File: config.mk
export PLATFORM = asap7
export DESIGN_NAME = alu_issue_stage
export DESIGN_NICKNAME = d
export VERILOG_FILES = /design/src/rtl/alu_issue_stage.sv
export SDC_FILE = /design/constraint.sdc
export NUM_CORES = 1
export LEC_CHECK = 0
export BUFFER_PORTS_ARGS = -buffer_cell BUFx2_ASAP7_75t_R
export CAP_MARGIN = 20
export CORE_ASPECT_RATIO = 1.2
export CORE_UTILIZATION = 31
export CORNER = BC
export DETAILED_ROUTE_END_ITERATION = 12
export GPL_TIMING_DRIVEN = 0
export PLACE_DENSITY_LB_ADDON = 0.25
export SLEW_MARGIN = 30
export SYNTH_ARGS = -nofsm -noshare
export SYNTH_HDL_FRONTEND = slang
export SYNTH_SLANG_ARGS = --single-unit
File: constraint.sdc
# times in ps, capacitances in fF
create_clock -name clk -period 460 [get_ports clk]
set_clock_uncertainty 10 [all_clocks]
set_input_delay 23 -clock clk [delete_from_list [all_inputs] [get_ports clk]]
set_output_delay 23 -clock clk [all_outputs]
set_load 2 [all_outputs]
File: src/rtl/alu_issue_stage.sv
// Execute-issue stage: decodes op class/funct into ALU control and operands, registered, 1-cycle latency.
// Two-entry skid (output reg + skid reg); in_ready is registered and never depends on out_ready.
module alu_issue_stage #(
  parameter int          DATA_W       = 32,
  parameter logic [3:0]  ILLEGAL_CTRL = 4'b1111
) (
  input  logic              clk,
  input  logic              rst,
  input  logic              in_valid,
  output logic              in_ready,
  input  logic [1:0]        in_op_class,
  input  logic [5:0]        in_funct,
  input  logic [4:0]        in_shamt,
  input  logic [DATA_W-1:0] in_rs_data,
  input  logic [DATA_W-1:0] in_rt_data,
  input  logic [15:0]       in_imm,
  output logic              out_valid,
  input  logic              out_ready,
  output logic [3:0]        out_ctrl,
  output logic [DATA_W-1:0] out_a,
  output logic [DATA_W-1:0] out_b,
  output logic              out_illegal
);

  logic              out_valid_q, out_valid_d;
  logic [3:0]        out_ctrl_q, out_ctrl_d;
  logic [DATA_W-1:0] out_a_q, out_a_d, out_b_q, out_b_d;
  logic              out_illegal_q, out_illegal_d;
  logic              skid_valid_q, skid_valid_d;
  logic [3:0]        skid_ctrl_q, skid_ctrl_d;
  logic [DATA_W-1:0] skid_a_q, skid_a_d, skid_b_q, skid_b_d;
  logic              skid_illegal_q, skid_illegal_d;
  logic              in_ready_q, in_ready_d;

  logic [3:0]        dec_ctrl;
  logic [DATA_W-1:0] dec_a, dec_b;
  logic              dec_illegal;
  logic              xfer_in, xfer_out;

  assign xfer_in  = in_valid & in_ready_q;
  assign xfer_out = out_valid_q & out_ready;

  always_comb begin
    dec_ctrl    = ILLEGAL_CTRL;
    dec_a       = in_rs_data;
    dec_b       = in_rt_data;
    dec_illegal = 1'b0;
    case (in_op_class)
      2'b00: begin
        case (in_funct)
          6'h20: dec_ctrl = 4'b0010;
          6'h22: dec_ctrl = 4'b0011;
          6'h24: dec_ctrl = 4'b0000;
          6'h25: dec_ctrl = 4'b0001;
          6'h27: dec_ctrl = 4'b0101;
          6'h2A: dec_ctrl = 4'b0100;
          6'h00, 6'h02: begin
            // Shifts operate on rt; rs is not an operand.
            dec_ctrl = (in_funct == 6'h00) ? 4'b1000 : 4'b1001;
            dec_a    = in_rt_data;
            dec_b    = {{(DATA_W-5){1'b0}}, in_shamt};
          end
          default: dec_illegal = 1'b1;
        endcase
      end
      2'b01: begin
        dec_ctrl = 4'b0010;
        dec_b    = {{(DATA_W-16){in_imm[15]}}, in_imm};
      end
      2'b10: begin
        dec_ctrl = 4'b0000;
        dec_b    = {{(DATA_W-16){1'b0}}, in_imm};
      end
      default: begin
        dec_ctrl = 4'b0001;
        dec_b    = {{(DATA_W-16){1'b0}}, in_imm};
      end
    endcase
  end

  always_comb begin
    out_valid_d    = out_valid_q;
    out_ctrl_d     = out_ctrl_q;
    out_a_d        = out_a_q;
    out_b_d        = out_b_q;
    out_illegal_d  = out_illegal_q;
    skid_valid_d   = skid_valid_q;
    skid_ctrl_d    = skid_ctrl_q;
    skid_a_d       = skid_a_q;
    skid_b_d       = skid_b_q;
    skid_illegal_d = skid_illegal_q;
    // A full skid forces in_ready low, so xfer_in cannot coincide with the skid refill path.
    if (xfer_out && skid_valid_q) begin
      out_ctrl_d    = skid_ctrl_q;
      out_a_d       = skid_a_q;
      out_b_d       = skid_b_q;
      out_illegal_d = skid_illegal_q;
      skid_valid_d  = 1'b0;
    end else if (xfer_in && (!out_valid_q || xfer_out)) begin
      out_valid_d   = 1'b1;
      out_ctrl_d    = dec_ctrl;
      out_a_d       = dec_a;
      out_b_d       = dec_b;
      out_illegal_d = dec_illegal;
    end else if (xfer_in) begin
      skid_valid_d   = 1'b1;
      skid_ctrl_d    = dec_ctrl;
      skid_a_d       = dec_a;
      skid_b_d       = dec_b;
      skid_illegal_d = dec_illegal;
    end else if (xfer_out) begin
      out_valid_d = 1'b0;
    end
    in_ready_d = ~skid_valid_d;
  end

  always_ff @(posedge clk or posedge rst) begin
    if (rst) begin
      out_valid_q    <= 1'b0;
      out_ctrl_q     <= 4'b0000;
      out_a_q        <= '0;
      out_b_q        <= '0;
      out_illegal_q  <= 1'b0;
      skid_valid_q   <= 1'b0;
      skid_ctrl_q    <= 4'b0000;
      skid_a_q       <= '0;
      skid_b_q       <= '0;
      skid_illegal_q <= 1'b0;
      in_ready_q     <= 1'b1;
    end else begin
      out_valid_q    <= out_valid_d;
      out_ctrl_q     <= out_ctrl_d;
      out_a_q        <= out_a_d;
      out_b_q        <= out_b_d;
      out_illegal_q  <= out_illegal_d;
      skid_valid_q   <= skid_valid_d;
      skid_ctrl_q    <= skid_ctrl_d;
      skid_a_q       <= skid_a_d;
      skid_b_q       <= skid_b_d;
      skid_illegal_q <= skid_illegal_d;
      in_ready_q     <= in_ready_d;
    end
  end

  assign in_ready    = in_ready_q;
  assign out_valid   = out_valid_q;
  assign out_ctrl    = out_ctrl_q;
  assign out_a       = out_a_q;
  assign out_b       = out_b_q;
  assign out_illegal = out_illegal_q;

endmodule

==> results of run 1 <==
final timing paths:
path / endpoint
setup / recovery: out_a[14]
hold / removal: skid_b_q[7]
setup reg to reg: out_a[14]
hold reg to reg: out_ctrl[2]
max in group asynchronous: out_a[14]
min in group asynchronous: skid_a_q[24]
per-stage QoR:
stage | TNS, ps | util
floorplan | 0 | -
global placement | -77.3 | 0.378
detailed placement | 0 | 0.380
CTS | 0 | 0.446
global route | 0 | 0.448
finish | 0 | 0.448
critical path: cells and delay by family, from the launching register on:
family | cells | cell delay (ps)
buffers and inverters | 5 | 133
DFF | 1 | 54
AOI/OAI and AO/OA | 2 | 22
and+or+nand+nor | 1 | 32
cell families (layout without fill, tap and decap cells):
| logic type | count (synthesis) | in the layout | share of synthesized area |
|---|---|---|---|
| AOI/OAI and AO/OA | 323 | 323 | 0.327 |
| and+or+nand+nor | 163 | 163 | 0.129 |
| buffers and inverters | 153 | 605 | 0.0790 |
| DFF | 141 | 141 | 0.465 |
| other | 1 | 141 | 0.000380 |
synth_stat cells, types with 14 or more instances:
cell | n | area [sq um]
AND2x2_ASAP7_75t_R | 50 | 4.37
AND3x1_ASAP7_75t_R | 14 | 1.22
AO21x1_ASAP7_75t_R | 89 | 7.79
AO32x1_ASAP7_75t_R | 17 | 1.98
AOI211x1_ASAP7_75t_R | 32 | 5.60
AOI21x1_ASAP7_75t_R | 57 | 6.65
BUFx2_ASAP7_75t_R | 48 | 3.50
DFFASRHQNx1_ASAP7_75t_R | 141 | 53.5
INVx1_ASAP7_75t_R | 93 | 4.07
NAND2x1_ASAP7_75t_R | 66 | 5.77
OA211x2_ASAP7_75t_R | 20 | 2.33
OA21x2_ASAP7_75t_R | 50 | 5.10
OAI22x1_ASAP7_75t_R | 34 | 4.96
OR2x2_ASAP7_75t_R | 15 | 1.31
layer usage:
layer,vias to the layer above,wire length (um)
M6,0,0
M4,87,270
M5,0,81
M1,3699,-
M2,5578,1290
M7,-,0
M3,524,1780
power groups by stage:
stage	Clock [uW]	Sequential, uW	Combinational [uW]
final	471	977	1210
after global routing	493	991	1270
after CTS	477	978	1210
after detailed placement	0	988	1090
after global placement	0	996	1080
after floorplan	0	972	832
layout make-up:
type / instances / area (sq um)
buffer: 60 / 5.02
clock buffer: 18 / 3.60
clock inverter: 14 / 2.73
fill: 1940 / 202
inverter: 93 / 4.10
multi-input combinational: 486 / 52.4
sequential: 141 / 53.5
tap: 154 / 4.49
tie: 141 / 6.17
timing repair buffer: 420 / 31.4
flip-flops by register name, summed over array words and instances (netlist names):
signal / count
skid_valid_q: 1
skid_ctrl_q: 4
out_valid: 1
out_b: 32
skid_a_q: 32
skid_illegal_q: 1
out_ctrl: 4
skid_b_q: 32
out_illegal: 1
out_a: 32
in_ready: 1
what timing repair did:
| action | in CTS | in global routing |
|---|---|---|
| setup endpoints to repair | 0 | 0 |
| endpoints found under the hold margin | 165 | 8 |
| resized for setup | 0 | 0 |
| hold buffers | 242 | 8 |
==> results list, run 1 <==
- Switching share of power: 0.370
- Of the synthesized area, sequential elements account for 0.465.
- Compared with the post-synthesis result, the final layout area differs by 42.0%.
* Cell-by-cell trace of the critical path: INVx1 > AND3x1 > BUFx2 > BUFx2 > AOI211x1 > BUFx2 > OAI22x1 > BUFx2
- Final ANT Viol Nets: 0
- Most common cell after layout, fill and taps aside: BUFx2_ASAP7_75t_R
- For this run, the total global-route usage over all layers was measured as 0.0916.
* Setup repair after global routing missed its margin: no
* Remaining Overflow, GRT: 0
- Starting Density: 0.315
* Global-route wire length before repair: between 5000 and 6000 um
- Of the cells placed in the final design, the portion with a size suffix greater than 1 is 0.484.
- Critical hold path startpoint: in_rt_data[7]
* Post-synth design cell area: 115 sq um
* Post-route fraction of the period consumed by the critical path: 0.596
* Vias/cell: 6.48
* Critical-path maximum fanout: 10
- STA classifies the critical path endpoint as a flop.
- Worst hold path type: primary input to flop
- Number of maximum-capacitance constraint violations: 0
* Post-synthesis cell count: approximately 800
* Transition at the pin with the smallest max-transition slack: 93.6 ps
- Upper clock frequency limit: 3.65 GHz
- Measured in cells, the most critical reg-to-reg path has a length of 8.
* DRC viols: 0
- Leading cell types in the layout, fill and taps excluded: BUFx2_ASAP7_75t_R, DFFASRHQNx1_ASAP7_75t_R, TIEHIx1_ASAP7_75t_R, INVx1_ASAP7_75t_R, AO21x1_ASAP7_75t_R
- Global Route M4 Usage: 0.0246
- M2 GRT Util: 0.204
- The H-tree was split into 4 levels.
* Max incr delay on CP: around 54 ps
- Routed length per instance: roughly 2.2 um
- Measured along the y axis, the die boundary spans between 20 and 25 um.
- Max Root-Sink Buffers: 2
- Power spread over the standard cell area amounts to between 15000 and 20000 mW/mm^2.
- The number of placed instances, taps included, is 1245.
- Global routing usage on M3: 0.197
* Final-report max-slew violation count: 0
- For this design, the slowest cell found on the critical path is DFFASRHQNx1_ASAP7_75t_R.
- Relative contribution of combinational cells to total power: 0.455
* Cts bufs inserted: 17
- Reg-to-reg setup timing slack: 186 ps
- CTS placed an instance of BUFx4_ASAP7_75t_R at the clock tree root.
- Buffers on Ports: 167
- Of the total power, registers draw 0.368.
- Power comes to approximately 2700 uW.
- The internal portion of the total power is 1670 uW.
* Sw power: around 1000 uW
* Critical Path Source: skid_valid_q
* # rows: between 70 and 80
- Warning count from the yosys run: 1
- Fin area: 163 sq um
- The worst setup path is launched from a flop.
- Worst-case setup margin in the final layout: 186 ps
* IR Drop Worst-Case VDD: around 4 mV
- The repair_antennas step left the layout with diodes totalling 0.
* Largest net degree at the start of global routing: between 40 and 50
* Horiz. Die Dim: a little under 20 um
* Post-synthesis average cell area: 0.147 sq um
* Data arrival at the endpoint of the critical path: roughly 310 ps
- Number of optimization iterations in the first detailed-route pass: 4
- Required @ worst endpoint: 498 ps
- Most repeated library cell on the critical path: BUFx2_ASAP7_75t_R
* Worst hold path cell count: 5
- Summing all placed instances gives a cell area of between 100 and 150 sq um.
- Finished Layout Cells: ~1500
- Post-CTS setup-driven buffer insertion count: 0
- The final route contains 9888 vias.
* Synthesized flop and latch total: 141
* Final setup violation count: 0
- Once detailed placement completed, the half-perimeter wirelength came to around 2400 um.
- The share of total power dissipated in the clock network is 0.177.
- The clock net in this run drives a total of about 140 sinks.
* TritonCTS clock tree: built
- The floorplan step defined a die boundary enclosing ~450 sq um.
- After floorplanning, the core was sized to cover between 300 and 400 sq um.
- After synthesis, the share of flip-flops with an asynchronous set or reset is 1.00.
- Status: finished, final reports clean
- Hold is met by ~2 ps.
- Reg2Reg Launch Point: skid_valid_q
- Initial DRC count: 200
- The routed design has roughly 3400 um of wire.
- RePlAce Congestion: 0.546
- Synth cell types: 34
- By startpoint and endpoint, the worst setup path is classified as flop to flop.
- The clock reaches the later pin of the worst-skew pair after 64 ps.
- At the end of the flow, the number of nets in the layout was approximately 1500.
* Worst slack after detailed placement: around 220 ps
- Number of top-level design ports: ~170
* Clock-pin slew reported for the worst setup and hold paths after clock tree synthesis: ~13 ps
- Final Critical Period: approximately 270 ps
* Global route hottest layer: M2
* Final count of hold timing violations: 0
- Most instantiated flip-flop cell in the synthesis netlist: DFFASRHQNx1_ASAP7_75t_R
- Slew margin rel.: 0.708
* Leak pwr: approximately 0.08 uW
- The via count of the first global-routing pass is ~9400.
Power figures use the tool's default switching activity.
==> run 2: changes to the inputs <==
Clock period 460 ps to 280 ps, I/O delays scaled along.
==> results list, run 2 (synthesis results as in run 1) <==
- For flop-to-flop paths, the worst setup slack is between 15 and 20 ps.
- DRC viols: 0
- After floorplanning, the core was divided into just under 80 placement rows.
- Across the VDD grid, the largest voltage drop is between 6 and 7 mV.
- Horiz. Die Dim: between 15 and 20 um
- Final setup TNS: 0 ps
- Standard cell with the maximum stage delay on the critical path: DFFASRHQNx1_ASAP7_75t_R
- Data on the critical path is required at its endpoint by roughly 320 ps.
- The core region is about 360 sq um.
- Kind of launch point of the worst setup path: flop
- Family with the most delay on the worst path: buffers and inverters
- Global Route Usage Sum: 0.0906
- Worst hold-check slack: 1.21 ps
- Vertical extent of the die: roughly 23 um
- Most common cell after layout, fill and taps aside: BUFx2_ASAP7_75t_R
* Number of sinks on the clock net: between 100 and 150
- Setup repair after global routing left no endpoint under its margin.
* Share of layout cells above drive strength 1: 0.515
- Pwr dens: 26500 mW/mm^2
* Global-route wire length before repair: around 5000 um
* Number of optimization iterations in the first detailed-route pass: 4
- Using the TritonRoute via totals, the vias-per-cell ratio works out to 6.46.
- In this run, the number of DRC markers left after iteration 0 of detailed routing was roughly 190.
- In this run the tightest slew margin relative to its limit is 0.497.
- Area growth from synthesis to layout: 46.5%
- Largest net degree at the start of global routing: between 50 and 60
- TritonCTS built the clock tree.
* RePlAce Congestion: roughly 0.55
- Final count of hold timing violations: 0
* Type of the worst setup path: flop to flop
- For this configuration, the core starts out at a cell density of 0.315.
- Post-route total power: between 4000 and 5000 uW
- Total of fill cells in the finished design: a little under 2000
- Number of maximum-capacitance constraint violations: 0
* Leak pwr: around 0.083 uW
* Number of vias in the routed layout: 10408
- Clock-pin slew reported for the worst setup and hold paths after clock tree synthesis: roughly 12 ps
- Derived from the worst setup path, the maximum achievable clock frequency is ~3.8 GHz.
- In this design, the critical path's most frequently occurring cell is BUFx2_ASAP7_75t_R.
- Summed over all layers, the global routing overflow is 0.
- The die covers 452 sq um.
- Setup violations remaining at the end of the flow were counted as 0.
- 0 antenna diodes ended up in the layout.
- Post-route fraction of the period consumed by the critical path: 0.943
- Critical Path End: out_a[13]
- The critical path starts at skid_valid_q.
- The worst hold path belongs to the class primary input to flop.
- The endpoint identified for the worst register-to-register timing path is out_a[13].
- Cell-by-cell trace of the critical path: INVx2 > AND3x1 > BUFx2 > BUFx2 > AOI211x1 > BUFx2 > OAI22x1 > BUFx2
- Routed length per instance: 2.15 um
- Counting buffers and inverters, the worst setup path is 8 cells deep.
* Via count of the first global-routing pass: ~9500
- Counting cells, the worst reg-to-reg path comes to 8.
- Critical-path maximum fanout: 10
* Status: finished, final reports clean
- Endpoint kind of the worst setup timing path: flop
- Buffers on Ports: ~170
* Layout Nets: approximately 1500
- Reg2Reg Launch Point: skid_valid_q
- After detailed routing, the total wire length is between 3000 and 4000 um.
- Final core occ: 0.462
- Level count of the clock H-tree: 4
- Max Root-Sink Buffers: 2
- Counting instances, the worst hold path has a depth of 6.
* Final ANT Viol Nets: 0
- Including well taps, the total number of placed cells is ~1200.
- For the pin with the worst max-slew slack, the measured transition is between 150 and 200 ps.
- In this design, the stage delay of the slowest critical-path cell is between 50 and 60 ps.
* Source-to-sink clock delay at the later pin of the worst-skew pair: just over 60 ps
- Post-detailed-placement half-perimeter wirelength: 2360 um
* Finished Layout Cells: 1612
* Final-report max-slew violation count: 0
- Together, buffers and inverters on the worst path number 5.
- Pin placement for this block handled ~170 I/O pins.
- Buffers inserted during clock tree synthesis total 17.
- The worst path needs roughly 260 ps of the cycle, external delays included.
- Data arrival at the endpoint of the critical path: 301 ps
- Clk Tree Root Cell: BUFx4_ASAP7_75t_R
- The library cells used most frequently in the layout, excluding fill and tap cells, are BUFx2_ASAP7_75t_R, DFFASRHQNx1_ASAP7_75t_R, TIEHIx1_ASAP7_75t_R, INVx1_ASAP7_75t_R, AO21x1_ASAP7_75t_R.
run 2: cell types whose count changed in the layout (fill, tap and decap cells not counted), moves of 2 or more:
cell,previous run,this run
BUFx12_ASAP7_75t_R,1,3
CKINVDCx6p67_ASAP7_75t_R,2,0
CKINVDCx5p33_ASAP7_75t_R,4,1
BUFx2_ASAP7_75t_R,465,552
run 2: layout make-up:
type | instances | area, sq um | share of cell area
Sequential cell | 141 | 53.5 | 0.317
Buffer | 60 | 5.02 | 0.0298
Tie cell | 141 | 6.17 | 0.0366
Multi-Input combinational cell | 486 | 52.4 | 0.311
Clock buffer | 22 | 4.32 | 0.0256
Clock inverter | 10 | 1.12 | 0.00667
Timing Repair Buffer | 505 | 37.3 | 0.222
Tap cell | 154 | 4.49 | 0.0267
Inverter | 93 | 4.13 | 0.0245
run 2: metrics by stage:
stage	area, sq um	setup WS [ps]
final	168	16.0
after global routing	168	10.0
after CTS	163	10.9
after detailed placement	138	40.8
after global placement	138	-7.61
after floorplan	121	70.1
run 2: tightest hold or removal path, delay by kind of cell:
family,cells,cell delay [ps]
compound gates,1,12
simple gates,1,5
buf+inv,4,53
run 2: report_power, final:
| part | total [uW] | switching [uW] | leakage [uW] | internal [uW] |
|---|---|---|---|---|
| sequential | 1610 | 263 | 0.0168 | 1350 |
| combinational | 2060 | 1000 | 0.0617 | 1060 |
| clock | 788 | 336 | 0.00479 | 452 |
run 2: how the worst min path moves through the flow:
stage / startpoint / to / slack, ps
2_1_floorplan: in_op_class[1] / out_ctrl[1] / 10
3_3_place_gp: in_valid / out_valid / 27
3_5_place_dp: rst / out_a[25] / 21
4_1_cts: in_imm[13] / skid_b_q[13] / -28
5_1_grt: in_rt_data[0] / skid_a_q[0] / 0.1
6_report: out_ready / out_valid / 1
run 2: repair_timing:
action,CTS,global route
gates resized for setup,0,1
setup buffers,0,0
hold buffers,256,80
endpoints found under the hold margin,200,64
setup endpoints to repair,0,2
run 2: layer usage:
layer / wire length [um] / track usage
M2: 1290 / 0.203
M4: 288 / 0.0246
M6: 0 / 0
M7: 0 / 0
M5: 76 / 0.0192
M3: 1800 / 0.194
==> run 3: changes to the inputs <==
Clock period 280 ps to 265 ps, I/O delays scaled along.
==> results list, run 3 (synthesis results as in run 1) <==
- The run finished with clean final reports.
- The via count of the first global-routing pass came to between 9000 and 10000.
- Length of routed M3 wiring: about 1800 um
- After global routing the overflow that remains totals 0.
- Global Route M4 Usage: 0.0244
* # rows: 77
- Including well taps, the total number of placed cells is 1244.
- Hold is met by between 1 and 1.5 ps.
- Vertical extent of the die: roughly 23 um
- Once detail routing completed, the nets flagged for antenna violations numbered 0.
- In this run the power density over the cells is approximately 27000 mW/mm^2.
- Worst hold path type: primary input to flop
- The floorplan step set the die width to 19.6 um.
- Of the total power, the share spent switching nets is 0.361.
- After detailed routing, the total wire length is around 3500 um.
* Global Route Usage Sum: 0.0905
* Upper clock frequency limit: approximately 4 GHz
- The first global-routing pass estimated between 5000 and 6000 um of wire.
- Final setup violation count: 0
* Worst slack after detailed placement: around 26 ps
* Number of sinks on the clock net: roughly 140
- Reg2Reg Launch Point: skid_valid_q
- Number of optimization iterations in the first detailed-route pass: 4
- In the layout the commonest cells are BUFx2_ASAP7_75t_R, DFFASRHQNx1_ASAP7_75t_R, TIEHIx1_ASAP7_75t_R, INVx1_ASAP7_75t_R, AO21x1_ASAP7_75t_R.
* M4 wire length: ~300 um
- Final core occ: 0.459
- TritonCTS clock tree: built
- Setup repair after global routing left no endpoint under its margin.
* Die footprint: about 450 sq um
- Cell internal power dissipation: roughly 2900 uW
- CTS built an H-tree with a depth of 4.
* Type of the worst setup path: flop to flop
* Final Critical Period: between 200 and 250 ps
- STA puts the critical path data arrival time at about 290 ps.
- Final count of hold timing violations: 0
- Proportion of power drawn by flip-flops and latches: 0.369
- STA classifies the critical path startpoint as a flop.
* Leak pwr: between 0.08 and 0.09 uW
- The layer flagged by global routing as most heavily used is M2.
- Finished Layout Cells: around 1600
- Across the run, the number of max-cap violations was 0.
- Number of top-level design ports: 168
* Worst R2R End: out_a[31]
* Most common cell after layout, fill and taps aside: BUFx2_ASAP7_75t_R
* Post-detailed-placement half-perimeter wirelength: roughly 2400 um
* Post-route fraction of the period consumed by the critical path: 0.940
- From synthesis to final layout, the design area changed by 45.5%.
- The final route contains roughly 10000 vias.
- Slew margin rel.: 0.494
- M2 GRT Util: 0.203
- Buffers on Ports: roughly 170
* Critical Path End: out_a[31]
* Critical Path Source: skid_valid_q
* Total of fill cells in the finished design: 1928
* RePlAce Congestion: between 0.5 and 0.6
* Vias/cell: between 6 and 7
* Share of layout cells above drive strength 1: 0.510
- DRC viols: 0
- Share of total power in the clock network: 0.181
* Transition at the pin with the smallest max-transition slack: approximately 160 ps
* Sw power: ~1700 uW
* Starting Density: 0.315
- Of the total power, combinational logic draws 0.450.
- Source-to-sink clock delay at the later pin of the worst-skew pair: 62 ps
* Critical-path maximum fanout: 10
- Power comes to 4600 uW.
* Endpoint kind of the worst setup timing path: flop
- The worst register-to-register path has a setup slack of approximately 16 ps.
- Std-Cell Core Area: between 300 and 400 sq um
* Global routing usage on M3: 0.194
* Final-report max-slew violation count: 0
- Number of cells traversed by the worst register-to-register path: 8
- 0 antenna diodes ended up in the layout.
- VDD sags by at most about 6.7 mV.
- In this run, the number of DRC markers left after iteration 0 of detailed routing was ~180.
- Entering global routing, the biggest net connects 52 pins.
- Once routing completed, OpenROAD measured the worst setup slack at 15.9 ps.
- Counting along the longest clock path gives a buffer depth of 2.
* Routed length per instance: between 2 and 2.5 um
- Clk Tree Root Cell: BUFx4_ASAP7_75t_R
- Cts bufs inserted: 17
- Clock-pin slew reported for the worst setup and hold paths after clock tree synthesis: approximately 12 ps
- In the final routing, the length of wire on M2 measures approximately 1300 um.
* Required @ worst endpoint: slightly above 300 ps
- Layout Nets: 1527
## run 3: cell types whose count changed in the layout (fill, tap and decap cells not counted)
cell               delta
BUFx2_ASAP7_75t_R    -15
## run 3: final cells by class
class	count	area [sq um]	area share
Multi-Input combinational cell	486	52.4	0.313
Inverter	93	4.13	0.0247
Sequential cell	141	53.5	0.319
Timing Repair Buffer	490	36.2	0.216
Tie cell	141	6.17	0.0369
Clock inverter	10	1.12	0.00671
Clock buffer	22	4.32	0.0258
Tap cell	154	4.49	0.0268
Buffer	60	5.02	0.0300
## run 3: layer usage
metal  vias up  share of wire
M3         624           0.52
M2        5720           0.37
M6           0              0
M5           0          0.022
M1        3839              -
M4          82          0.087
M7           -              0
## run 3: critical path: stages, from the launching register on
cell and delay [ps]:
DFFASRHQNx1_ASAP7_75t_R 56, INVx2_ASAP7_75t_R 22, AND3x1_ASAP7_75t_R 29, BUFx2_ASAP7_75t_R 31
BUFx2_ASAP7_75t_R 32, AOI211x1_ASAP7_75t_R 11, BUFx2_ASAP7_75t_R 18, OAI22x1_ASAP7_75t_R 9
BUFx2_ASAP7_75t_R 15
## run 3: worst min-delay path by stage
stage,from,to,cells past startpoint
final,in_rt_data[19],skid_b_q[19],6
after global routing,in_op_class[0],skid_ctrl_q[0],6
after CTS,in_funct[1],skid_ctrl_q[2],4
after detailed placement,rst,out_a[25],2
after global placement,in_valid,out_valid,3
after floorplan,in_op_class[1],out_ctrl[1],2
## run 3: power groups by stage
stage                     sequential (uW)  clock (uW)  combinational (uW)
after detailed placement             1720           0                1890
after floorplan                      1680           0                1440
after global routing                 1720         868                2170
after CTS                            1700         844                2050
after global placement               1720           0                1880
final                                1700         832                2070
## run 3: what timing repair did
action                                  4_1_cts  5_1_grt
resized for setup                             0        1
hold buffers                                257       64
setup buffers                                 0        0
endpoints found under the hold margin       210       50
endpoints found under the setup margin        0        2
## run 3: per-stage QoR
step	setup TNS [ps]	instance area, sq um
5_1_grt	0	167
3_3_place_gp	-21.9	138
2_1_floorplan	0	121
4_1_cts	0	163
3_5_place_dp	0	138
6_report	0	167
